## src/rtl/calc_pkg.sv

```systemverilog
// Shared types and frame constants for the calculator result transmitter.
// Holds the transmit FSM state enum and the line levels used in each frame.
package calc_pkg;

  typedef enum logic [2:0] {
    IDLE,
    START_BIT,
    DATA_BITS,
    STOP_BIT,
    NEXT_WORD
  } tx_state_e;

  localparam logic START_LEVEL = 1'b0;
  localparam logic STOP_LEVEL = 1'b1;
  localparam int FRAMES_PER_XFER = 2;

endpackage

```

## src/rtl/baud_tick_gen.sv

```systemverilog
// Bit-period counter: bit_tick pulses on the last enabled cycle of a bit.
// Ports: clk, reset (sync, active-low), enable, clear -> bit_tick.
module baud_tick_gen #(
  parameter int CLKS_PER_BIT = 16
) (
  input  logic clk,
  input  logic reset,
  input  logic enable,
  input  logic clear,
  output logic bit_tick
);

  localparam int CW = $clog2(CLKS_PER_BIT);
  localparam logic [CW-1:0] LAST = CW'(CLKS_PER_BIT - 1);

  logic [CW-1:0] cnt_q, cnt_d;

  assign bit_tick = enable && !clear && (cnt_q == LAST);

  always_comb begin
    cnt_d = cnt_q + 1'b1;
    if (clear || bit_tick) cnt_d = '0;
  end

  always_ff @(posedge clk) begin
    if (!reset) cnt_q <= '0;
    else if (enable) cnt_q <= cnt_d;
  end

endmodule

```

## src/rtl/calc_result_tx.sv

```systemverilog
// Serialises a result word then a carry word as two UART-style frames.
// Ports: clk, reset, enable, start, dataC, carry -> tx, busy, done.
module calc_result_tx
  import calc_pkg::*;
#(
  parameter int WORD_LENGTH  = 6,
  parameter int CLKS_PER_BIT = 16
) (
  input  logic                   clk,
  input  logic                   reset,
  input  logic                   enable,
  input  logic                   start,
  input  logic [WORD_LENGTH-1:0] dataC,
  input  logic [WORD_LENGTH-1:0] carry,
  output logic                   tx,
  output logic                   busy,
  output logic                   done
);

  localparam int BCW = (WORD_LENGTH > 1) ? $clog2(WORD_LENGTH) : 1;
  localparam int FCW = (FRAMES_PER_XFER > 1) ? $clog2(FRAMES_PER_XFER) : 1;

  tx_state_e              state_q, state_d;
  logic [WORD_LENGTH-1:0] res_q, car_q;
  logic [BCW-1:0]         bit_cnt_q, bit_cnt_d;
  logic [FCW-1:0]         frame_q, frame_d;
  logic                   done_q, done_d;
  logic                   bit_tick, baud_clr;
  logic                   accept, last_bit, last_frame;
  logic [WORD_LENGTH-1:0] cur_word;

  assign accept     = enable && start && (state_q == IDLE);
  assign last_bit   = bit_cnt_q == BCW'(WORD_LENGTH - 1);
  assign last_frame = frame_q == FCW'(FRAMES_PER_XFER - 1);
  assign cur_word   = (frame_q == '0) ? res_q : car_q;

  // Hold the baud counter at zero whenever no bit is on the line.
  assign baud_clr = (state_q == IDLE) || (state_q == NEXT_WORD);

  baud_tick_gen #(
    .CLKS_PER_BIT(CLKS_PER_BIT)
  ) u_baud (
    .clk     (clk),
    .reset   (reset),
    .enable  (enable),
    .clear   (baud_clr),
    .bit_tick(bit_tick)
  );

  always_ff @(posedge clk) begin
    if (!reset) begin
      state_q   <= IDLE;
      bit_cnt_q <= '0;
      frame_q   <= '0;
      done_q    <= 1'b0;
    end else begin
      // done_d already implies enable, so the pulse stays one cycle wide.
      done_q <= done_d;
      if (enable) begin
        state_q   <= state_d;
        bit_cnt_q <= bit_cnt_d;
        frame_q   <= frame_d;
      end
    end
  end

  always_ff @(posedge clk) begin
    if (!reset) begin
      res_q <= '0;
      car_q <= '0;
    end else if (accept) begin
      res_q <= dataC;
      car_q <= carry;
    end
  end

  always_comb begin
    state_d   = state_q;
    bit_cnt_d = bit_cnt_q;
    frame_d   = frame_q;
    done_d    = 1'b0;
    unique case (state_q)
      IDLE: begin
        if (start) begin
          state_d = START_BIT;
          frame_d = '0;
        end
      end
      START_BIT: begin
        if (bit_tick) state_d = DATA_BITS;
      end
      DATA_BITS: begin
        if (bit_tick) begin
          if (last_bit) begin
            state_d   = STOP_BIT;
            bit_cnt_d = '0;
          end else begin
            bit_cnt_d = bit_cnt_q + 1'b1;
          end
        end
      end
      STOP_BIT: begin
        if (bit_tick) begin
          if (last_frame) begin
            state_d = IDLE;
            done_d  = 1'b1;
          end else begin
            state_d = NEXT_WORD;
            frame_d = frame_q + 1'b1;
          end
        end
      end
      NEXT_WORD: state_d = START_BIT;
      default:   state_d = IDLE;
    endcase
  end

  always_comb begin
    tx   = STOP_LEVEL;
    busy = state_q != IDLE;
    done = done_q;
    unique case (state_q)
      START_BIT: tx = START_LEVEL;
      DATA_BITS: tx = cur_word[bit_cnt_q];
      default:   tx = STOP_LEVEL;
    endcase
  end

endmodule

```

## config.mk

```make
export PLATFORM = asap7
export DESIGN_NAME = calc_result_tx
export DESIGN_NICKNAME = d
export VERILOG_FILES = /design/src/rtl/calc_pkg.sv /design/src/rtl/baud_tick_gen.sv /design/src/rtl/calc_result_tx.sv
export SDC_FILE = /design/constraint.sdc
export NUM_CORES = 1
export LEC_CHECK = 0
export ABC_AREA = 0
export ABC_CLOCK_PERIOD_IN_PS = 200
export BUFFER_PORTS_ARGS = -buffer_cell BUFx3_ASAP7_75t_R
export CAP_MARGIN = 20
export CORE_UTILIZATION = 45
export CORNER = BC
export DETAILED_ROUTE_END_ITERATION = 16
export PLACE_DENSITY = 0.69
export SYNTH_ARGS = -nofsm -noshare
export SYNTH_HDL_FRONTEND = slang
export SYNTH_HIERARCHICAL = 1
export SYNTH_MINIMUM_KEEP_SIZE = 0
export SYNTH_SLANG_ARGS = --single-unit
```

## constraint.sdc

```tcl
# times in ps, capacitances in fF
create_clock -name clk -period 200 [get_ports clk]
set_input_delay 50 -clock clk [delete_from_list [all_inputs] [get_ports clk]]
set_output_delay 50 -clock clk [all_outputs]
set_load 0.5 [all_outputs]
```

==> results.txt, run 1 <==
The flow ran to the end, but the final reports show violations. The final reports fail on negative setup slack. The logs give 1366 for the number of global-route vias before repair and 0 for the count of final max-slew check failures.

The number of antenna repair diodes is 0, and the slew of the pin with the lowest slew margin is 38.6 ps. For the total I/O pin count, the log shows 19. Count of unresolved DRC violations after routing: 0. The type of the worst setup path was reg -> out. Gate family responsible for the most delay along the worst path: flip-flops. For the number of hold violations in the final report, the log shows 0. The endpoint type of the worst setup path is an output pin. The worst hold path passes through 2 cells. The endpoint identified for the worst register-to-register timing path is bit_cnt_q[2]. The clock latency of the later-clocked register in the worst-skew pair was 37 ps. Number of synthesis warnings: 33. The region available for standard cell placement spans 39.9 µm².

After global routing the overflow that remains totals 0. The logs give -48.0 ps for the worst path setup slack after routing and 1319 for the count of vias placed by the detailed router. Share of post-route cells with drive strength above 1: 53.4%. Entering global routing, the biggest net connects 26 pins. The detailed placer's ending HPWL was 251 µm; the count of buffers from port buffering was 18. The tools report the number of levels in the clock H-tree as 1. The slowest stage of the critical path belongs to the cell DFFHQNx1_ASAP7_75t_R. The clock-pin slew on the worst setup and hold paths came out at 34 ps. The share of the Yosys chip area taken by registers is 37.1%. Setup repair after global routing could not meet its margin everywhere.

Buffering stage count on the worst path with inverters included: 2. The startpoint identified for the worst register-to-register timing path is state_q[1]. The tools report the row count as 23. The power density over the cells is 15100 mW/mm². Among all flip-flop cells after synthesis, the most frequent one is DFFHQNx1_ASAP7_75t_R. After synthesis, the cell types taking the most area are DFFHQNx1_ASAP7_75t_R 37%, OA211x2_ASAP7_75t_R 9.9%, NAND2x1_ASAP7_75t_R 6.5%, AND2x2_ASAP7_75t_R 4.6%, OA21x2_ASAP7_75t_R 3.8%. Once the floorplan was initialized, standard cells occupied 47.2% of the core.

The fraction of synthesized cell area taken by the top area cell type is 37.1%. The worst min-delay path endpoint is car_q[1]. The die is 8.47 µm tall. The area overhead of the layout relative to synthesis was 23.2%; the count of unique library cells instantiated by Yosys was 33.

The worst-case IR drop observed on VDD is 4.18 mV. TritonCTS created 3 clock buffers. In this run the cell area of the synthesized design comes to 18.9 µm².

The signal on the critical path passes through BUFx3 -> AND2x2 -> AO21x1 -> AO221x1 -> NOR2x1 -> OR4x1 -> BUFx3. The logs give 87.9% for the relative slew slack and 150 ps for the worst path required time. In the synthesized netlist, the number of instances is 143. The reg2reg setup slack is 7 ps, and the global router's overall resource usage is 6.15%. The biggest cell delay along the critical path was 50 ps; the post-synthesis net count was 159. The tool flagged a number of max-cap violations equal to 0. Of all flip-flops after synthesis, the portion carrying an async set or reset was 0%.

The placed instances occupy a cell area of 22.7 µm². Static timing analysis puts the maximum clock frequency at 4030 MHz. The critical path's most frequent cell is BUFx3_ASAP7_75t_R. The area of the die was 71.8 µm². The worst hold margin was 28.3 ps. Dividing the synthesized area by the synthesized cell count gives 0.132 µm². The number of antenna-violating nets in the routed design came out at 0. The commonest non-fill, non-tap cell in the layout was BUFx3_ASAP7_75t_R. Of the available clock period, the critical path in the final layout requires 124%. The peak fanout along the critical path was 4. The floorplan step set the die width to 8.47 µm. After detailed routing, the average wire length per cell comes to 1.49 µm. The run gives 3.40 ps as the maximum clock skew at final layout. The root buffer selected by CTS is BUFx2_ASAP7_75t_R.

The most critical setup path has its startpoint at frame_q. With fillers left out, the area of the finished cells amounts to 23.2 µm². In this run the deepest clock path goes through 2 buffers.

For the worst flop-to-flop path, the logic depth is 7. The final estimated routing congestion in global placement was 0.458; the sum of internal, switching and leakage power was 351 µW. The aggregate routed wire length was 327 µm; the first-pass iteration count of the detailed router was 3. The biggest area contributor in the post-synthesis netlist is DFFHQNx1_ASAP7_75t_R. The layout has 213 filler cells.

Hold repair after CTS inserted 0 buffers. The leakage power of the design was 15.7 nW. At the worst endpoint, the arrival time is 198 ps. The tools report the total setup violations reported at the end of the flow as 1. The first global-routing pass estimated 559 µm of wire.

The tools report the beginning of the worst hold path as carry[1]. In the routed layout, each cell is associated on average with a via count of 6.00. The worst min-delay path category was in -> reg. Clock tree synthesis found a total of 24 sinks. In the layout the commonest cells are 37 x BUFx3_ASAP7_75t_R, 23 x DFFHQNx1_ASAP7_75t_R, 16 x OA211x2_ASAP7_75t_R, 14 x NAND2x1_ASAP7_75t_R, 13 x INVx1_ASAP7_75t_R. The number of DRC violations after detailed-routing iteration 0 came out at 44.

At the end of the flow, the number of nets in the layout was 191. The register bit total from synthesis came out at 24. The tools report the type of origin of the critical path as a flop. Time the worst path needs with I/O delays and setup: 248 ps. TritonCTS built the clock tree.
-- state kept, by name, indices dropped and copies added, names as in the netlist --
register      count
done              1
car_q             6
bit_cnt_q         3
frame_q           1
state_q           3
u_baud/cnt_q      4
res_q             6
-- metrics by stage --
stage | worst slack, ps | TNS (ps) | util, % | std cells
floorplan | 3.23 | 0 | - | 143
global placement | -5.05 | -5.05 | 57.0 | 214
detailed placement | -4.46 | -4.46 | 57.0 | 214
CTS | -48.7 | -48.7 | 57.8 | 218
global route | -54.9 | -54.9 | 58.2 | 220
finish | -48.0 | -48.0 | 58.2 | 220
-- report_power, final --
part | internal [mW] | switching [mW] | leakage (nW)
combinational | 0.0395 | 0.0287 | 11.6
sequential | 0.192 | 0.00713 | 3.97
clock | 0.0236 | 0.0601 | 0.179
-- worst max path at each step --
stage	endpoint	slack (ps)	cells past startpoint
after floorplan	tx	3	6
after global placement	tx	-5	7
after detailed placement	tx	-4	7
after CTS	tx	-49	7
after global routing	tx	-55	6
final	tx	-48	7
-- kinds of logic after synthesis --
logic type | Yosys count | synth area share (%)
flops | 24 | 37.1
xor+xnor | 2 | 1.70
compound gates | 39 | 24.9
buf+inv | 26 | 9.36
simple gates | 52 | 26.9
-- cells in the mapped netlist, drive strengths merged, types with 2 or more instances --
cell	number
DFFHQN	24
AO21	5
OR3	3
OA21	7
AND4	2
OA211	16
NOR2	8
AO221	2
INV	15
OR2	2
OAI21	2
AND5	4
NAND2	14
XNOR2	2
AND2	11
AND3	6
BUF	11
-- cell type report --
class	count	area, µm²	share of cell area [%]
multi-input cells	93	10.5	45.2
flip-flops and latches	24	7.01	30.2
repair buffers	38	3.38	14.6
well taps	46	1.34	5.78
inverters	15	0.700	3.01
clock buffers	3	0.219	0.942
clock inverters	1	0.0729	0.314
-- layer usage --
| layer | routed length, µm | up-vias | global-route usage (%) |
|---|---|---|---|
| M6 | 0 | 0 | 0 |
| M2 | 133 | 694 | 13.4 |
| M5 | 18 | 0 | 2.63 |
| M4 | 18 | 16 | 1.91 |
| M3 | 157 | 50 | 12.2 |
| M1 | - | 559 | - |
| M7 | 0 | - | 0 |
-- timing repair --
item	4_1_cts	5_1_grt
endpoints found under the setup margin	1	1
resized for setup	1	0
hold endpoints to repair	0	0
setup buffers	0	2
pin swaps	2	2
Power figures use the tool's default switching activity.
==> inputs of run 2 (changes only) <==
--- a/config.mk
+++ b/config.mk
@@ -9,10 +9,10 @@
 export ABC_CLOCK_PERIOD_IN_PS = 200
 export BUFFER_PORTS_ARGS = -buffer_cell BUFx3_ASAP7_75t_R
 export CAP_MARGIN = 20
-export CORE_UTILIZATION = 45
+export CORE_UTILIZATION = 30
 export CORNER = BC
 export DETAILED_ROUTE_END_ITERATION = 16
-export PLACE_DENSITY = 0.69
+export SKIP_LAST_GASP = 1
 export SYNTH_ARGS = -nofsm -noshare
 export SYNTH_HDL_FRONTEND = slang
 export SYNTH_HIERARCHICAL = 1
==> constraint.sdc (replaced) <==
# times in ps, capacitances in fF
create_clock -name clk -period 200 [get_ports clk]
set_input_delay 50 -clock clk [delete_from_list [all_inputs] [get_ports clk]]
set_output_delay 50 -clock clk [all_outputs]
set_load 2 [all_outputs]
==> run 2 against run 1 <==
Net effect: the flow still finishes with violations (negative setup slack); utilization down 20 points; clock power up 7.2%; final area rose by 0.88%; non-clock buffer count fell by 2; sequential power about the same; cell count rose by 4.5%; register-to-register slack got worse by 2 ps; total power increased by 1.9%; fmax is 2.5% lower.
==> results.txt, run 2 (synthesis results as in run 1) <==
The total congestion overflow was 0; the number of fill cells was 313. The global routing M4 resource utilization was 1.49%. In the final layout, the registers with the most flip-flops are car_q (6), res_q (6), u_baud/cnt_q (4).

The tools report the maximum clock skew at final layout as 3.02 ps. 19 I/O pins were placed. The total clock sinks is 24.

Entering global routing, the biggest net connects 26 pins. At the placement stage, the worst setup path has a slack of -11.4 ps. The flow ran to the end, but the final reports show violations. The worst min-delay path category was in -> reg. Clock-pin slew was measured on the worst setup and hold paths at 32 ps.

The number of global-route vias before repair is 1330. In the layout the commonest cells are 35 x BUFx3_ASAP7_75t_R, 24 x DFFHQNx1_ASAP7_75t_R, 16 x OA211x2_ASAP7_75t_R, 14 x NAND2x1_ASAP7_75t_R, 13 x INVx1_ASAP7_75t_R. The clock passes through at most 2 buffers. For the pin with the worst max-slew slack, the measured transition is 45.8 ps. For this block, the via count after detailed routing is 1331. TritonCTS built the clock tree. The detail route stage leaves a number of antenna-violating nets equal to 0. The run gives 8.98% as the M3 routing resource usage after global routing. The worst path setup slack after routing was -54.3 ps. The count of unresolved DRC violations after routing was 0; the final net count was 189. The total setup violations reported at the end of the flow was 1. The sum of negative setup slack was -54.3 ps.

The slowest stage of the critical path is the DFFHQNx1_ASAP7_75t_R cell. The checks that failed: negative setup slack. In this run, the number of DRC markers left after iteration 0 of detailed routing was 12. The die covers 98.5 µm². The data arrival time of the critical path was 204 ps. Setup repair after global routing could not meet its margin everywhere. The peak fanout along the critical path was 5. The root buffer selected by CTS is BUFx2_ASAP7_75t_R. Measured along the y axis, the die boundary spans 9.93 µm. The effective utilization at floorplan was 30.5%. The critical path's most frequent cell is BUFx3_ASAP7_75t_R. The type of origin of the critical path was a flop. The number of hold violations in the final report is 0, and the worst path required time is 150 ps.

Commonest non-fill, non-tap cell in the layout: BUFx3_ASAP7_75t_R. In the final layout, the share of cells above drive strength 1 is 52.3%. The biggest cell delay along the critical path is 50 ps.

The tools report the final instance area as 23.4 µm². The initialized floorplan defines 29 standard-cell rows. The total cell area at the placement stage was 23.1 µm². The sum of internal, switching and leakage power was 358 µW.

After detailed routing, the number of vias per cell comes to 5.79. Clock tree synthesis inserted a total of 3 buffers. In the global route stage, M2 resource usage came out at 8.93%. Power spread over the standard cell area amounts to 15300 mW/mm². Cells fill 38.0% of the core in the end. The signal on the critical path passes through BUFx3 -> AND2x2 -> AO21x1 -> AO221x1 -> NOR2x1 -> OR4x1 -> BUFx3. The max-cap check violation count was 0; the width of the chip was 9.93 µm. For the post-cts hold buffer count, the log shows 0.

In this run the most used layer during global routing was M3. The tools report the clock latency of the later-clocked register in the worst-skew pair as 36 ps. The region available for standard cell placement spans 61.7 µm². After layout, the worst path uses 127% of the clock period. The wire length per cell after detailed routing came out at 1.46 µm. The time the worst path needs with I/O delays and setup is 254 ps. The worst-case IR drop observed on VDD is 2.62 mV.

The count of buffers from port buffering came out at 18. Post-CTS timing repair inserted 0 buffers for setup. The number of levels in the clock H-tree came out at 1.

The analysis attributes to cell leakage a power of 15.3 nW. Measured against its own limit, the worst slew margin works out to 85.7%. The setup path with the least slack is of type reg -> out.

In the global route stage, overall resource usage came out at 4.42%. The tools report the count of final max-slew check failures as 0. STA classifies the critical path endpoint as an output pin. The first detailed-routing pass ran for 2 iterations. Once the clock tree was built, the resizer swapped 0 gates to a different size.

The aggregate routed wire length was 335 µm. From synthesis to final layout, the design area changed by 24.3%. The detailed placer's ending HPWL was 256 µm; the maximum clock frequency was 3930 MHz.

Routability-driven placement finished with a final weighted congestion of 0.531. The first global-routing pass estimated 573 µm of wire. The repair_antennas step left the layout with diodes totalling 0.
## run 2: changes by cell type in the layout (fill, tap and decap cells not counted), sizes merged
cell,previous run,this run
BUF,41,40
INV,16,15
## run 2: worst max-delay path, delay by kind of cell (launching register included)
kind | cells | cell delay (ps)
flops | 1 | 50
simple gates | 3 | 50
buf+inv | 2 | 35
compound gates | 2 | 32
## run 2: final cells by class
cell class	instances	area, µm²	area share, %
multi-input cells	93	10.5	44.8
flip-flops and latches	24	7.00	29.9
repair buffers	36	3.21	13.7
well taps	58	1.69	7.22
inverters	15	0.700	2.99
clock buffers	4	0.335	1.43
## run 2: metrics by stage
stage,instances,hold slack [ps]
floorplan,143,50.2
global placement,226,55.2
detailed placement,226,55.6
CTS,230,29.2
global route,230,28.1
finish,230,29.0
## run 2: worst paths after layout
path | cells after the start | from | to | slack [ps]
max | 7 | frame_q | tx | -54
min | 2 | carry[5] | car_q[5] | 29
max reg2reg | 7 | state_q[1] | bit_cnt_q[1] | 5
min reg2reg | 1 | u_baud/cnt_q[1] | u_baud/cnt_q[1] | 57
## run 2: power by group
group	internal, mW	switching, mW
Clock	0.0326	0.0571
Combinational	0.0395	0.0291
Sequential	0.192	0.00755
Total	0.264	0.0937
## run 2: layer usage
layer / wire length, µm / vias up / part of all wire, %
M7: 0 / - / 0
M3: 163 / 49 / 49
M4: 17 / 15 / 5.1
M5: 17 / 0 / 5.1
M1: - / 555 / -
M6: 0 / 0 / 0
M2: 136 / 712 / 41
==> inputs of run 3 (changes only) <==
--- a/config.mk
+++ b/config.mk
@@ -7,10 +7,11 @@
 export LEC_CHECK = 0
 export ABC_AREA = 0
 export ABC_CLOCK_PERIOD_IN_PS = 200
-export BUFFER_PORTS_ARGS = -buffer_cell BUFx3_ASAP7_75t_R
+export BUFFER_PORTS_ARGS = -buffer_cell BUFx2_ASAP7_75t_R
 export CAP_MARGIN = 20
 export CORE_UTILIZATION = 30
 export CORNER = BC
+export CTS_BUF_LIST = BUFx4_ASAP7_75t_R BUFx8_ASAP7_75t_R BUFx16f_ASAP7_75t_R
 export DETAILED_ROUTE_END_ITERATION = 16
 export SKIP_LAST_GASP = 1
 export SYNTH_ARGS = -nofsm -noshare
==> run 3 against run 2 <==
Net effect: the run still ends with negative setup slack unresolved; sequential power about the same; total power increased by 1.4%; critical endpoint unchanged; hold slack lost 2.8 ps; utilization down 0.38 points; critical path depth is 1 lower; clock power increased by 10%; register-to-register slack better by 7 ps; final area shrank 1.0%; worst setup slack got worse by 3.7 ps; die area unchanged.
==> results.txt, run 3 (synthesis results as in run 1) <==
The worst hold path belongs to the class in -> reg. The sequential standard cell area is 7.00 µm², and the first-pass iteration count of the detailed router is 4. The tools report the peak supply drop as 2.99 mV. In the layout the commonest cells are 24 x DFFHQNx1_ASAP7_75t_R, 17 x BUFx2_ASAP7_75t_R, 16 x OA211x2_ASAP7_75t_R, 16 x BUFx3_ASAP7_75t_R, 14 x NAND2x1_ASAP7_75t_R. The clock-pin slew on the worst setup and hold paths is 23 ps. The analysis attributes to cell leakage a power of 15.2 nW.

For this run, global-route usage on M2 was measured as 9.38%. The width of the chip works out to 9.93 µm. The tools report the maximum root-to-sink buffer count as 2.

The endpoint type of the worst setup path was an output pin. The beginning of the worst hold path is carry[4]. The logs give 577 µm for the wire length of the first global-routing pass and 24 for the total clock sinks. The tools report the final estimated routing congestion in global placement as 0.530.

The total setup violations reported at the end of the flow is 1. The number of DRC violations after detailed-routing iteration 0 is 25. The time the worst path needs with I/O delays and setup works out to 258 ps. For this run, global-route usage on M4 was measured as 1.03%.

After global routing the overflow that remains totals 0. The run gives 1 as the number of levels in the clock H-tree. Buffers inserted during clock tree synthesis total 3.

In the finished design, the share of the clock period the worst path needs comes to 129%. Most used routing layer in global routing: M2. The logs give 3880 MHz for the maximum clock frequency and 0 for the number of antenna-violating nets in the routed design.

At the placement stage, the worst setup path has a slack of -11.8 ps. Clock tree synthesis selected as its root buffer the cell BUFx4_ASAP7_75t_R. The library cell used most frequently in the layout, excluding fill and tap cells, is DFFHQNx1_ASAP7_75t_R. The number of buffers inserted to repair setup after CTS was 0; the clock latency of the later-clocked register in the worst-skew pair was 42 ps. The tool flagged a number of max-cap violations equal to 0. TritonCTS built the clock tree. The count of final max-slew check failures is 0. Of the cells placed in the final design, the portion with a size suffix greater than 1 is 52.0%.

The run gives 0 as the number of antenna repair diodes. Setup repair after global routing could not meet its margin everywhere. The tools report the worst path setup slack after routing as -58.0 ps.

The worst setup path is launched from a flop. The power density over the cells is 15600 mW/mm². The total area inside the core boundary comes to 61.7 µm². Data on the critical path is required at its endpoint by 150 ps.

The wire length per cell after detailed routing was 1.50 µm. The largest registers in the layout are car_q (6), res_q (6), u_baud/cnt_q (4). The worst pin sits at a relative slew slack of 82.2%.

The count of buffers from port buffering works out to 18. For this block, the via count after detailed routing is 1341. The reg-to-reg critical path startpoint was state_q[0]. The floorplan step set the die height to 9.93 µm.

Buffers inserted to repair hold after CTS numbered 0. At the pin with the least slew margin, the transition time is 56.8 ps. For the count of unresolved DRC violations after routing, the log shows 0. For the M3 routing resource usage after global routing, the log shows 9.17%.

Entering global routing, the biggest net connects 26 pins. The run gives 3.64 ps as the maximum clock skew at final layout. The number of global-route vias before repair is 1333, and the number of hold violations in the final report is 0. Sum of negative setup slack: -58.0 ps. Peak fanout along the critical path: 4. The critical path is of the reg -> out type. STA puts the critical path data arrival time at 208 ps. The detailed placer's ending HPWL is 265 µm, and the per-cell via count in the routed design is 5.86. The run finished, with violations left.

From synthesis to final layout, the design area changed by 23.0%. Wires add up to 343 µm. During I/O placement, the number of pins put on the boundary was 19.

The final reports fail on negative setup slack. In the final design database the tool counted 188 nets. Once the floorplan was initialized, standard cells occupied 30.5% of the core.

The global router's overall resource usage was 4.55%. Number of fill cells: 305. The die covers 98.5 µm². Area occupied by multi-input gates: 10.5 µm². The most critical setup path has its startpoint at frame_q. In this run the core area contains 29 standard-cell rows.
==> run 3: cell count changes in the layout (fill, tap and decap cells not counted) <==
cell	change
BUFx3_ASAP7_75t_R	-19
BUFx2_ASAP7_75t_R	+14
BUFx4_ASAP7_75t_R	+3
BUFx4f_ASAP7_75t_R	-1
BUFx6f_ASAP7_75t_R	+1
INVx3_ASAP7_75t_R	+1
==> run 3: cell type report <==
cell class	count	area share, %
clock buffer	3	1.32
timing repair buffer	35	12.6
clock inverter	1	0.314
sequential	24	30.2
inverter	15	3.02
multi-input combinational	93	45.3
tap	58	7.29
==> run 3: timing repair <==
| item | CTS | global route |
|---|---|---|
| endpoints found under the setup margin | 1 | 1 |
| resized for setup | 1 | 0 |
| pin swaps | 3 | 0 |
==> run 3: per-stage QoR <==
| step | total power [mW] | std cells | cell area (µm²) | hold WS, ps | utilization [%] |
|---|---|---|---|---|---|
| CTS | 0.365 | 229 | 23.2 | 26.6 | 37.6 |
| global route | 0.371 | 229 | 23.2 | 25.9 | 37.6 |
| finish | 0.363 | 229 | 23.2 | 26.2 | 37.6 |
| global placement | 0.269 | 225 | 22.8 | 55.1 | 36.9 |
| detailed placement | 0.270 | 225 | 22.8 | 56.2 | 36.9 |
| floorplan | 0.256 | 143 | 19.3 | 50.2 | - |
==> run 3: layer usage <==
metal  up-vias  wire length, µm
M1         553                -
M2         715              138
M3          53              168
M4          20               17
M5           0               19
M6           0                0
M7           -                0
==> run 3: path summary, 6_finish.rpt <==
check                          to  slack, ps  cells past startpoint
hold reg to reg   u_baud/cnt_q[1]         56                      1
setup reg to reg       state_q[0]         12                      7
setup / recovery               tx        -58                      6
hold / removal           car_q[4]         26                      2
==> run 3: worst max-delay path, cell delays in order (launching register included) <==
cell	delay, ps
DFFHQNx1_ASAP7_75t_R	51
OR2x2_ASAP7_75t_R	21
OAI21x1_ASAP7_75t_R	8
AO33x2_ASAP7_75t_R	30
AND4x2_ASAP7_75t_R	14
OR4x1_ASAP7_75t_R	26
BUFx3_ASAP7_75t_R	15
==> run 3: report_power, final <==
group          switching, mW  internal, mW  total [mW]
sequential           0.00723         0.192       0.199
combinational         0.0295        0.0352      0.0647
clock                 0.0600        0.0390      0.0990
total                 0.0967         0.266       0.363
